### src/rtl/lowpass_fir_1.sv
// 3-tap unsigned low-pass FIR: one shared 8x8 multiplier and one accumulator, sequenced by a 4-state FSM.
// Build option LOWPASSFIR_ROUND_EN selects round-half-up scaling instead of truncation.
module lowpass_fir_1 (
    input  logic       clk,
    input  logic       reset,
    input  logic [7:0] datain,
    input  logic       datavalid,
    input  logic [7:0] coeffA,
    input  logic [7:0] coeffB,
    input  logic [7:0] coeffC,
    output logic [7:0] filtout,
    output logic       done
);

    typedef enum logic [1:0] {IDLE, MAC0, MAC1, MAC2} state_t;

    state_t      state;
    state_t      next_state;

    logic [7:0]  x0;
    logic [7:0]  x1;
    logic [7:0]  x2;
    logic [7:0]  coef_a;
    logic [7:0]  coef_b;
    logic [7:0]  coef_c;
    logic [17:0] acc;

    logic [7:0]  mul_a;
    logic [7:0]  mul_b;
    logic [15:0] product;
    logic [17:0] sum;

    // Drop the Q0.8 fraction; the rounding variant needs one extra bit for the +128 carry.
    function automatic logic [10:0] scale(input logic [17:0] s);
`ifdef LOWPASSFIR_ROUND_EN
        logic [18:0] r;
        r = {1'b0, s} + 19'd128;
        return 11'(r >> 8);
`else
        return 11'(s >> 8);
`endif
    endfunction

    function automatic logic [7:0] sat8(input logic [10:0] v);
        return (v > 11'd255) ? 8'd255 : v[7:0];
    endfunction

    always_ff @(posedge clk) begin
        if (reset) begin
            state <= IDLE;
        end else begin
            state <= next_state;
        end
    end

    // The single multiplier is steered to the tap/coefficient pair of the current MAC step.
    always_comb begin
        next_state = state;
        mul_a      = coef_a;
        mul_b      = x0;
        case (state)
            IDLE: begin
                if (datavalid) begin
                    next_state = MAC0;
                end
            end
            MAC0: begin
                next_state = MAC1;
            end
            MAC1: begin
                mul_a      = coef_b;
                mul_b      = x1;
                next_state = MAC2;
            end
            MAC2: begin
                mul_a      = coef_c;
                mul_b      = x2;
                next_state = IDLE;
            end
            default: begin
                next_state = IDLE;
            end
        endcase
    end

    assign product = mul_a * mul_b;
    assign sum     = acc + {2'b00, product};

    always_ff @(posedge clk) begin
        if (reset) begin
            x0      <= 8'd0;
            x1      <= 8'd0;
            x2      <= 8'd0;
            coef_a  <= 8'd0;
            coef_b  <= 8'd0;
            coef_c  <= 8'd0;
            acc     <= 18'd0;
            filtout <= 8'd0;
            done    <= 1'b0;
        end else begin
            done <= 1'b0;
            case (state)
                IDLE: begin
                    if (datavalid) begin
                        x2     <= x1;
                        x1     <= x0;
                        x0     <= datain;
                        coef_a <= coeffA;
                        coef_b <= coeffB;
                        coef_c <= coeffC;
                        acc    <= 18'd0;
                    end
                end
                MAC0: begin
                    acc <= {2'b00, product};
                end
                MAC1: begin
                    acc <= sum;
                end
                MAC2: begin
                    filtout <= sat8(scale(sum));
                    done    <= 1'b1;
                end
                default: begin
                    acc <= 18'd0;
                end
            endcase
        end
    end

endmodule

### config.mk
export PLATFORM = asap7
export DESIGN_NAME = lowpass_fir_1
export DESIGN_NICKNAME = d
export VERILOG_FILES = /design/src/rtl/lowpass_fir_1.sv
export SDC_FILE = /design/constraint.sdc
export NUM_CORES = 1
export LEC_CHECK = 0
export BUFFER_PORTS_ARGS = -buffer_cell BUFx2_ASAP7_75t_R
export CAP_MARGIN = 0
export CORE_AREA = 1 1 14.6 14.8
export CORNER = WC
export CTS_CLUSTER_DIAMETER = 50
export DETAILED_ROUTE_END_ITERATION = 10
export DIE_AREA = 0 0 15.6 15.8
export MAX_ROUTING_LAYER = M5
export PLACE_DENSITY = 0.8
export REMOVE_ABC_BUFFERS = 1
export SYNTH_ARGS = -nofsm -noshare
export SYNTH_HDL_FRONTEND = slang
export SYNTH_SLANG_ARGS = --single-unit
### constraint.sdc
# times in ps, capacitances in fF
create_clock -name clk -period 1492 [get_ports clk]
set_input_delay 298.4 -clock clk [delete_from_list [all_inputs] [get_ports clk]]
set_output_delay 298.4 -clock clk [all_outputs]
set_load 1 [all_outputs]
* Yosys cells after proc, flatten, opt, wreduce, memory -nomap -nowiden
Index checks and enable logic that the tools add are counted.
Widths: inputs -> output; s select.
** Storage, ports and cells
- Bits in registers :: 77
- Input bits :: 35
- Logic and storage cells :: 29
** Cells by class
- $add $sub $neg :: 1
- Multiply operators :: 1
- Order comparisons :: 1
- Eq/ne operators :: 4
- Mux-type cells :: 8
- Reduce and logical (&&, ||, !) cells :: 4
** Operators by type and width (number)
- $pmux 18 s3 :: 1
- $pmux 8 s2 :: 2
- $add 18x16->18 :: 1
- $mux 18 :: 1
- $mul 8x8->16 :: 1
- $gt 10x8->1 const B :: 1
- $mux 8 :: 1
- $pmux 2 s4 :: 1
- $eq 2x2->1 const B :: 2
- $reduce_and 2->1 :: 2
- $reduce_bool 3->1 :: 1
- $eq 2x1->1 const B :: 1
- $logic_not 2->1 :: 1
- $mux 2 :: 1
- $ne 2x2->1 const B :: 1
- $mux 1 :: 1

* Depth between registers and ports, before layout
Gate-level depths: netlist of the first run.
- Depth in word-level cells :: 6
- Gate-level depth with buffers :: 31
- Depth with buffers taken out :: 28

* Least setup slack after synthesis of the first run
Ideal clock, no wire load.
- Path type :: reg2reg
- Start :: register state[0]
- End :: register filtout[0]
- Library setup time :: 7.9 ps
- Arrival :: 1617.2 ps
- Slack :: -133.1 ps
- Cell stages (with the launch flop) :: 29
- Path buffers :: 4
- Clock period less this slack :: 1625.1 ps
- Cells stage by stage :: DFFHQNx1 -> BUFx6f -> BUFx2 -> BUFx2 -> NAND2x1 -> OA211x2 -> AO21x1 -> AND2x2 -> FAx1 -> XOR2x2 -> FAx1 -> INVx1 -> FAx1 -> INVx1 -> FAx1 -> MAJx2 -> MAJx2 -> MAJx2 -> OA211x2 -> OA22x2 -> MAJx2 -> MAJx2 -> MAJx2 -> MAJx2 -> MAJx2 -> XNOR2x2 -> OR4x1 -> OA211x2 -> BUFx6f
** Between the ends
- Cells in the longest elaborated chain, start to end :: 6
- Elaborated cells between the ends (all ways) :: 8
- Those cells by class :: add/sub (1); mul (1); order compare (1); eq/ne (2); mux (3)
** Ends and longest elaborated chain
- start, declared :: line 17 : state_t state;
- start signal, assigned :: line 52 : state <= next_state;
- $eq 2x2->1 (on tied branches) :: line 61, 102
- $pmux 8 s2 :: line 61 : case (state)
- $mul 8x8->16 :: line 86 : assign product = mul_a * mul_b;
- $add 18x16->18 :: line 87 : assign sum = acc + {2'b00, product};
- $gt 10x8->1 :: line 45 : return (v > 11'd255) ? 8'd255 : v[7:0];
- $mux 8 :: line 45
- end signal, assigned :: line 121 : filtout <= sat8(scale(sum));
- end, declared :: line 11 : output logic [7:0] filtout,
Several ways; a longest one is shown, not always the timed one.
A chain may end at the register's enable or synchronous reset.

* Worst setup path in the final report of the first run
- Start :: register state[0]
- End :: register filtout[3]
The elaborated chain is that of the path after synthesis.

==> flow_metrics.env, run 1 <==
export IMPL_status="finished, final reports clean"
export IMPL_wl_per_cell_um=1.69
export IMPL_place_hpwl_um=1280
export IMPL_wirelength_um=1650
export IMPL_place_ws_ps=-63.7
export IMPL_p_leak_uw=1.37
export IMPL_rows=50
export IMPL_cts_sinks=77
export IMPL_crit_type="flop to flop"
export IMPL_tightestPinTransition_ps=213
export IMPL_synth_area_per_cell_um2=0.122
export IMPL_async_reset_ff_share_pct=0
export IMPL_maxSlewHeadroom_pct=33.3
export IMPL_rsz0062_at_grt="yes"
export IMPL_drc=0
export IMPL_nNetsFinal=943
export IMPL_place_area_um2=103
export IMPL_clock_skew_ps=6.84
export IMPL_synthTopCellsByArea="DFFHQNx1 22%, XNOR2x2 8.8%, OA211x2 8.5%"
export IMPL_cp_required_ps=1584
export IMPL_numPortBuffers=43
export IMPL_stdcell_area_um2=108
export IMPL_clkLatencyLatePin_ps=96
export IMPL_vdd_drop_max_mv=0.530
export IMPL_ios=44
export IMPL_netlist_area_um2=101
export IMPL_vias=6754
export IMPL_globalplace_congestion=0.614
export IMPL_wl_m2_um=647
export IMPL_synth_ff_type="DFFHQNx1"
export IMPL_clock_fmax_ghz=0.685
export IMPL_cp_arrival_ps=1553
export IMPL_gr_total_overflow=0
export IMPL_wl_m4_um=134
export IMPL_rrSetupSlack_ps=31
export IMPL_synth_top_area_cell="DFFHQNx1"
export IMPL_end_kind="flop"
export IMPL_setup_violations=0
export IMPL_m3_length_um=834
export IMPL_seq_area_um2=22.5
export IMPL_setup_slack_ps=31.2
export IMPL_cpMaxStageDelayCell="DFFHQNx1"
export IMPL_dieWidth_um=15.6
export IMPL_synthDistinctLibCells=37
export IMPL_grt_pass1_wl_um=2760
export IMPL_hold_ws_ps=102
export IMPL_diodes=0
export IMPL_hold_path_class="flop to flop"
export IMPL_cts_buffer_depth=2
export IMPL_drv_slew=0
export IMPL_synthCells=828
export IMPL_first_iter_violations=173
export IMPL_multi_input_area_um2=66.6
export IMPL_cts_tree="done"
export IMPL_yosys_area_top_type_share_pct=22.3
export IMPL_grt_max_degree=48
export IMPL_finalCriticalPeriod_ps=1461
export IMPL_cts_max_level=3
export IMPL_clk_pin_slew_worst_paths_ps=41
export IMPL_viasPerCell=6.91
export IMPL_num_fill_cells=933
export IMPL_top_layer="M5"
export IMPL_hold_viol_final=0
export IMPL_hold_buffers=0
export IMPL_slowest_delay_ps=107
export IMPL_synth_common_cells="100 x INVx1, 86 x AND2x2, 82 x BUFx2"
export IMPL_worst_path_most_repeated_cell="MAJx2"
export IMPL_ant_nets=0
export IMPL_worstPathMaxFanout=9
export IMPL_drive_gt1_share_pct=54.2
export IMPL_synth_most_common_cell="INVx1"
export IMPL_track_usage_pct=10.9
export IMPL_cts_root_buf="BUFx4"
export IMPL_grt_pass1_vias=6179
export IMPL_synth_seq_cells=77
export IMPL_core_region_area_um2=183
export IMPL_cts_buffers_inserted=9
export IMPL_dr_pass1_iters=4
export IMPL_finalCoreUtilization_pct=59.0
export IMPL_worst_setup_path_start_kind="flop"
export IMPL_seq_area_frac_synth_pct=22.3
export IMPL_period_share_pct=97.9
export IMPL_dieArea_um2=246
export IMPL_p_per_area_nw_per_um2=1620
export IMPL_setup_tns_ps=0
export IMPL_maxCapViolCount=0
export IMPL_area_growth_pct=7.20
export IMPL_die_h_um=15.8
export IMPL_ys_warn_count=1
export IMPL_initial_utilization_pct=55.0
[repair_timing]
item	in CTS	in global routing
setup buffers	7	25
endpoints found under the setup margin	9	9
resized for setup	0	11
pin swaps	5	34
[worst max-delay path, delay by kind of cell (launching register included)]
kind,cells,cell delay [ps]
adder cells (fa/ha/maj),12,660
buffers and inverters,6,232
AO/OA/AOI/OAI,4,184
AND/OR/NAND/NOR,4,160
XOR/XNOR,2,110
flip-flops,1,107
[final cells by class]
class | instances | area share, %
multi-input combinational | 559 | 61.7
sequential | 77 | 20.8
timing repair buffer | 126 | 9.04
inverter | 100 | 4.08
tap | 100 | 2.70
clock buffer | 10 | 0.919
clock inverter | 6 | 0.716
[final timing paths]
kind                             endpoint  cells past startpoint             startpoint
hold reg to reg      acc[13]$_SDFFE_PP0P_                      1   acc[13]$_SDFFE_PP0P_
hold / removal       acc[13]$_SDFFE_PP0P_                      1   acc[13]$_SDFFE_PP0P_
setup / recovery  filtout[3]$_SDFFE_PP0P_                     28  state[0]$_SDFFE_PP0P_
setup reg to reg  filtout[3]$_SDFFE_PP0P_                     28  state[0]$_SDFFE_PP0P_
[report_power, final]
group          leakage, µW  internal (µW)  switching (µW)  total [µW]
Combinational         1.14           46.0            40.5        87.7
Sequential           0.210           54.0            3.15        57.4
Clock               0.0251           10.9            18.6        29.6
[state kept, by name (all words and copies together) (netlist names)]
| name | count |
|---|---|
| coef_a | 8 |
| coef_c | 8 |
| x1 | 8 |
| coef_b | 8 |
| state | 2 |
| x0 | 8 |
| acc | 18 |
| filtout | 8 |
| done | 1 |
| x2 | 8 |
[cells by family after synthesis]
| group | synth area share, % |
|---|---|
| compound gates | 22.8 |
| xor+xnor | 11.0 |
| fa+ha+maj | 10.4 |
| buf+inv | 11.7 |
| flops | 22.3 |
| simple gates | 21.8 |
[layer usage]
metal | GRT usage, % | up-vias
M1 | - | 2702
M2 | 19.5 | 3711
M3 | 17.3 | 312
M4 | 1.72 | 29
M5 | 2.29 | 0
M6 | - | 0
M7 | - | -
[through the flow]
stage | total power (µW) | instances
2_1_floorplan | 130 | 736
3_3_place_gp | 141 | 930
3_5_place_dp | 142 | 930
4_1_cts | 173 | 953
5_1_grt | 181 | 978
6_report | 175 | 978
[cell usage in the layout (no fill, tap or decap), types with 5 or more instances in the layout]
| master | count |
|---|---|
| NAND2x1 | 75 |
| AND2x2 | 86 |
| XOR2x2 | 12 |
| AO21x1 | 32 |
| OAI21x1 | 5 |
| AO221x1 | 7 |
| XNOR2x2 | 55 |
| BUFx4 | 9 |
| OA211x2 | 73 |
| NOR2x1 | 17 |
| MAJx2 | 25 |
| DFFHQNx1 | 76 |
| BUFx3 | 16 |
| FAx1 | 35 |
| OAI22x1 | 5 |
| OR4x1 | 7 |
| OR3x1 | 9 |
| AOI211x1 | 6 |
| AO211x2 | 12 |
| OA21x2 | 12 |
| OA22x2 | 5 |
| AOI21x1 | 9 |
| BUFx2 | 106 |
| AND3x1 | 7 |
| INVx1 | 98 |
| OR2x2 | 39 |
Power figures use the tool's default switching activity.
==> run 2, diff against run 1 <==
Settings changed: ABC_AREA set to 1, PLACE_DENSITY 0.8 to 0.81.
Clock period 1492 ps to 1688 ps, I/O delays scaled along.
==> flow_metrics.env, run 2 <==
export IMPL_cts_buffer_depth=2
export IMPL_worst_setup_path_start_kind="flop"
export IMPL_dr_pass1_iters=4
export IMPL_place_ws_ps=162
export IMPL_final_cell_count_no_fill=1073
export IMPL_cp_arrival_ps=1602
export IMPL_status="finished, final reports clean"
export IMPL_maxCapViolCount=0
export IMPL_wl_per_cell_um=1.50
export IMPL_cts_sinks=77
export IMPL_vdd_drop_max_mv=0.403
export IMPL_tightestPinTransition_ps=270
export IMPL_hold_viol_final=0
export IMPL_area_growth_pct=1.89
export IMPL_synth_common_cells="202 x INVx1, 99 x NAND2x1, 91 x NOR2x1"
export IMPL_dpl_cell_count=1057
export IMPL_ios=44
export IMPL_synthTopCellsByArea="DFFHQNx1 21%, INVx1 8.1%, NAND2x1 8.0%"
export IMPL_p_per_area_nw_per_um2=1220
export IMPL_yosys_area_top_type_share_pct=20.7
export IMPL_wirelength_um=1610
export IMPL_cts_buffers_inserted=9
export IMPL_netlist_area_um2=109
export IMPL_cts_tree="done"
export IMPL_synthDistinctLibCells=36
export IMPL_globalplace_congestion=0.647
export IMPL_async_reset_ff_share_pct=0
export IMPL_drc=0
export IMPL_cts_resized=0
export IMPL_p_leak_uw=1.36
export IMPL_final_cell_mix="201 x INVx1, 99 x NAND2x1, 91 x NOR2x1"
export IMPL_synth_area_per_cell_um2=0.110
export IMPL_final_common_cell="INVx1"
export IMPL_finalCriticalPeriod_ps=1531
export IMPL_drv_slew=0
export IMPL_synth_most_common_cell="INVx1"
export IMPL_clock_fmax_ghz=0.653
export IMPL_maxSlewHeadroom_pct=15.5
export IMPL_grt_pass1_vias=6593
export IMPL_ys_warn_count=1
export IMPL_cts_max_level=3
export IMPL_slowest_delay_ps=159
export IMPL_initial_utilization_pct=59.3
export IMPL_synth_seq_cells=77
export IMPL_hold_buffers=0
export IMPL_drive_gt1_share_pct=28.6
export IMPL_cts_root_buf="BUFx4"
export IMPL_largest_reg_flops=18
export IMPL_num_fill_cells=1013
export IMPL_viasPerCell=6.41
export IMPL_end_kind="flop"
export IMPL_nNetsFinal=1038
export IMPL_dieWidth_um=15.6
export IMPL_worstPathMaxFanout=24
export IMPL_rows=50
export IMPL_seq_area_frac_synth_pct=20.7
export IMPL_gr_total_overflow=0
export IMPL_clk_pin_slew_worst_paths_ps=38
export IMPL_first_iter_violations=134
export IMPL_clkLatencyLatePin_ps=96
export IMPL_rrSetupSlack_ps=157
export IMPL_setup_tns_ps=0
export IMPL_crit_type="flop to flop"
export IMPL_clock_skew_ps=7.86
export IMPL_period_share_pct=90.7
export IMPL_cp_required_ps=1758
export IMPL_rsz0062_at_grt="no"
export IMPL_ant_nets=0
export IMPL_track_usage_pct=11.2
export IMPL_core_region_area_um2=183
export IMPL_setup_slack_ps=157
export IMPL_synthCells=989
export IMPL_die_h_um=15.8
export IMPL_numPortBuffers=43
export IMPL_grt_pass1_wl_um=2850
export IMPL_vias=6876
export IMPL_hold_path_class="flop to flop"
export IMPL_synth_top_area_cell="DFFHQNx1"
export IMPL_largest_register="acc"
export IMPL_grt_max_degree=97
export IMPL_cts_setup_buffers=0
export IMPL_worst_path_most_repeated_cell="INVx1"
export IMPL_cpMaxStageDelayCell="DFFHQNx1"
export IMPL_synth_ff_type="DFFHQNx1"
export IMPL_diodes=0
export IMPL_place_hpwl_um=1320
export IMPL_dieArea_um2=246
export IMPL_setup_violations=0
==> run 2: where the power goes <==
part | switching, µW | leakage [µW] | internal, µW | total (µW)
clock | 16.5 | 0.0251 | 9.65 | 26.2
combinational | 33.3 | 1.13 | 24.2 | 58.6
sequential | 2.22 | 0.208 | 47.6 | 50.0
total | 52.0 | 1.36 | 81.4 | 135
==> run 2: stage by stage <==
stage | hold slack (ps) | cell area, µm² | utilization (%) | total power (µW)
floorplan | 94.9 | 102 | - | 105
global placement | 97.9 | 109 | 59.5 | 110
detailed placement | 98.2 | 109 | 59.5 | 110
CTS | 98.6 | 111 | 60.5 | 135
global route | 102 | 111 | 60.5 | 140
finish | 98.2 | 111 | 60.5 | 135
==> run 2: cell families after synthesis <==
group                    count (synthesis)  synth area share (%)
adder cells (fa/ha/maj)                 42                  7.43
buffers and inverters                  287                  14.2
flip-flops                              77                  20.7
AND/OR/NAND/NOR                        291                  25.2
AO/OA/AOI/OAI                          243                  25.3
XOR/XNOR                                49                  7.25
==> run 2: final timing paths <==
check                          startpoint                      end  cells after the start
setup reg to reg    state[1]$_SDFFE_PP0P_  filtout[2]$_SDFFE_PP0P_                     32
hold reg to reg   filtout[0]$_SDFFE_PP0P_  filtout[0]$_SDFFE_PP0P_                      2
setup / recovery    state[1]$_SDFFE_PP0P_  filtout[2]$_SDFFE_PP0P_                     32
hold / removal    filtout[0]$_SDFFE_PP0P_  filtout[0]$_SDFFE_PP0P_                      2
==> run 2: per-layer routing <==
layer  wire length [µm]  GRT usage [%]  part of all wire (%)
M3                  821           18.1                    51
M4                  106           1.70                   6.6
M2                  656           20.0                    41
M5                   29           1.79                   1.8
M6                    0              -                     0
M7                    0              -                     0
==> run 2: final cells by class <==
type / count / area [µm²] / share of cell area (%)
repair buffers: 49 / 3.62 / 3.27
inverters: 206 / 9.13 / 8.25
clock buffers: 10 / 0.991 / 0.896
multi-input cells: 625 / 70.8 / 64.0
clock inverters: 6 / 0.773 / 0.698
flip-flops and latches: 77 / 22.5 / 20.3
well taps: 100 / 2.92 / 2.64
==> run 2: worst max-delay path, delay by kind of cell (launching register included) <==
family | cells | cell delay [ps]
flip-flops | 1 | 159
AND/OR/NAND/NOR | 13 | 552
buffers and inverters | 6 | 172
AO/OA/AOI/OAI | 8 | 246
XOR/XNOR | 1 | 42
adder cells (fa/ha/maj) | 4 | 330
==> run 3, diff against run 2 <==
Settings changed: CORE_AREA 1 1 14.6 14.8 to 1 1 16.2 13.4, DIE_AREA 0 0 15.6 15.8 to 0 0 17.2 14.4.
==> flow_metrics.env, run 3 (synthesis results as in run 2) <==
export IMPL_core_region_area_um2=184
export IMPL_largest_reg_flops=18
export IMPL_end_kind="flop"
export IMPL_drive_gt1_share_pct=28.5
export IMPL_cts_setup_buffers=0
export IMPL_p_sw_uw=52.1
export IMPL_ios=44
export IMPL_r2r_cells=32
export IMPL_num_fill_cells=987
export IMPL_maxSlewHeadroom_pct=24.8
export IMPL_worst_setup_path_start_kind="flop"
export IMPL_combPwrFrac_pct=43.6
export IMPL_dieArea_um2=248
export IMPL_place_ws_ps=221
export IMPL_stdcell_area_um2=110
export IMPL_cts_root_buf="BUFx4"
export IMPL_nNetsFinal=1037
export IMPL_hold_buffers=0
export IMPL_hold_viol_final=0
export IMPL_setup_tns_ps=0
export IMPL_numPortBuffers=43
export IMPL_p_per_area_nw_per_um2=1220
export IMPL_place_area_um2=109
export IMPL_clock_fmax_ghz=0.680
export IMPL_dieWidth_um=17.2
export IMPL_track_usage_pct=11.1
export IMPL_drc=0
export IMPL_status="finished, final reports clean"
export IMPL_period_share_pct=87.1
export IMPL_ant_nets=0
export IMPL_setup_slack_ps=217
export IMPL_timing_rr_end="filtout[1]$_SDFFE_PP0P_"
export IMPL_cts_max_level=3
export IMPL_vdd_drop_max_mv=0.529
export IMPL_r2r_start="state[0]$_SDFFE_PP0P_"
export IMPL_finalCriticalPeriod_ps=1471
export IMPL_drv_slew=0
export IMPL_hold_path_class="flop to flop"
export IMPL_largest_register="acc"
export IMPL_tightestPinTransition_ps=241
export IMPL_crit_type="flop to flop"
export IMPL_worstPathMaxFanout=24
export IMPL_die_h_um=14.4
export IMPL_cp_arrival_ps=1543
export IMPL_cpMaxStageDelayCell="DFFHQNx1"
export IMPL_finalCoreUtilization_pct=59.7
export IMPL_rows=45
export IMPL_clk_pin_slew_worst_paths_ps=40
export IMPL_multi_input_area_um2=70.8
export IMPL_viasPerCell=6.56
export IMPL_cts_tree="done"
export IMPL_grt_max_degree=97
export IMPL_power_frac_clock_pct=19.4
export IMPL_wirelength_um=1610
export IMPL_power_frac_seq_pct=37.0
export IMPL_globalplace_congestion=0.654
export IMPL_initial_utilization_pct=58.9
export IMPL_clock_skew_ps=8.27
export IMPL_clkLatencyLatePin_ps=98
export IMPL_slowest_delay_ps=130
export IMPL_vias=6966
export IMPL_place_hpwl_um=1330
export IMPL_grt_pass1_wl_um=2870
export IMPL_dr_pass1_iters=4
export IMPL_gr_total_overflow=0
export IMPL_cts_buffers_inserted=9
export IMPL_first_iter_violations=147
export IMPL_p_int_uw=81.4
export IMPL_crit_path_end="filtout[1]$_SDFFE_PP0P_"
export IMPL_rrSetupSlack_ps=217
export IMPL_cp_required_ps=1761
export IMPL_grt_pass1_vias=6516
export IMPL_final_common_cell="INVx1"
export IMPL_diodes=0
export IMPL_cp_startpoint="state[0]$_SDFFE_PP0P_"
export IMPL_area_growth_pct=1.41
export IMPL_rsz0062_at_grt="no"
export IMPL_cts_buffer_depth=2
export IMPL_cts_sinks=77
export IMPL_setup_violations=0
export IMPL_maxCapViolCount=0
export IMPL_cts_resized=0
export IMPL_seq_area_um2=22.5
export IMPL_wl_per_cell_um=1.51
export IMPL_final_cell_mix="201 x INVx1, 99 x NAND2x1, 91 x NOR2x1"
export IMPL_switching_share_pct=38.6
export IMPL_p_leak_uw=1.37
export IMPL_worst_path_most_repeated_cell="INVx1"
[run 3: layer usage]
layer / share of wire [%] / routed length, µm / track usage, %
M2: 43 / 696 / 21.4
M3: 47 / 753 / 16.3
M4: 8.4 / 135 / 2.20
M5: 1.3 / 21 / 1.46
M6: 0 / 0 / -
M7: 0 / 0 / -
[run 3: worst min-delay path by stage]
| stage | start | cells after the start | slack [ps] | to |
|---|---|---|---|---|
| finish | filtout[3]$_SDFFE_PP0P_ | 2 | 98 | filtout[3]$_SDFFE_PP0P_ |
| global route | filtout[7]$_SDFFE_PP0P_ | 2 | 103 | filtout[7]$_SDFFE_PP0P_ |
| CTS | filtout[5]$_SDFFE_PP0P_ | 2 | 99 | filtout[5]$_SDFFE_PP0P_ |
| detailed placement | filtout[5]$_SDFFE_PP0P_ | 2 | 98 | filtout[5]$_SDFFE_PP0P_ |
| global placement | filtout[1]$_SDFFE_PP0P_ | 2 | 98 | filtout[1]$_SDFFE_PP0P_ |
| floorplan | filtout[0]$_SDFFE_PP0P_ | 2 | 95 | filtout[0]$_SDFFE_PP0P_ |
[run 3: worst max-delay path, delay by kind of cell (launching register included)]
family	cells	cell delay [ps]
XOR/XNOR	1	42
buffers and inverters	6	172
AO/OA/AOI/OAI	8	246
flip-flops	1	130
adder cells (fa/ha/maj)	4	325
AND/OR/NAND/NOR	13	527
[run 3: power by group through the flow]
stage          Sequential (µW)  Clock (µW)  Combinational, µW
6_report                  49.9        26.1               58.8
5_1_grt                   50.1        28.0               62.2
4_1_cts                   49.9        26.6               58.9
3_5_place_dp              51.7           0               58.8
3_3_place_gp              51.7           0               58.2
2_1_floorplan             51.7           0               53.6
[run 3: cell type report]
cell class,instances,area share [%]
clock buffer,10,0.900
clock inverter,6,0.530
inverter,206,8.29
multi-input combinational,625,64.3
sequential,77,20.4
tap,90,2.38
timing repair buffer,48,3.24
[run 3: per-stage QoR]
step | cells | total power [µW] | hold slack, ps
finish | 1062 | 135 | 98.2
global route | 1062 | 140 | 103
CTS | 1062 | 135 | 98.5
detailed placement | 1046 | 111 | 98.0
global placement | 1046 | 110 | 97.9
floorplan | 908 | 105 | 94.9
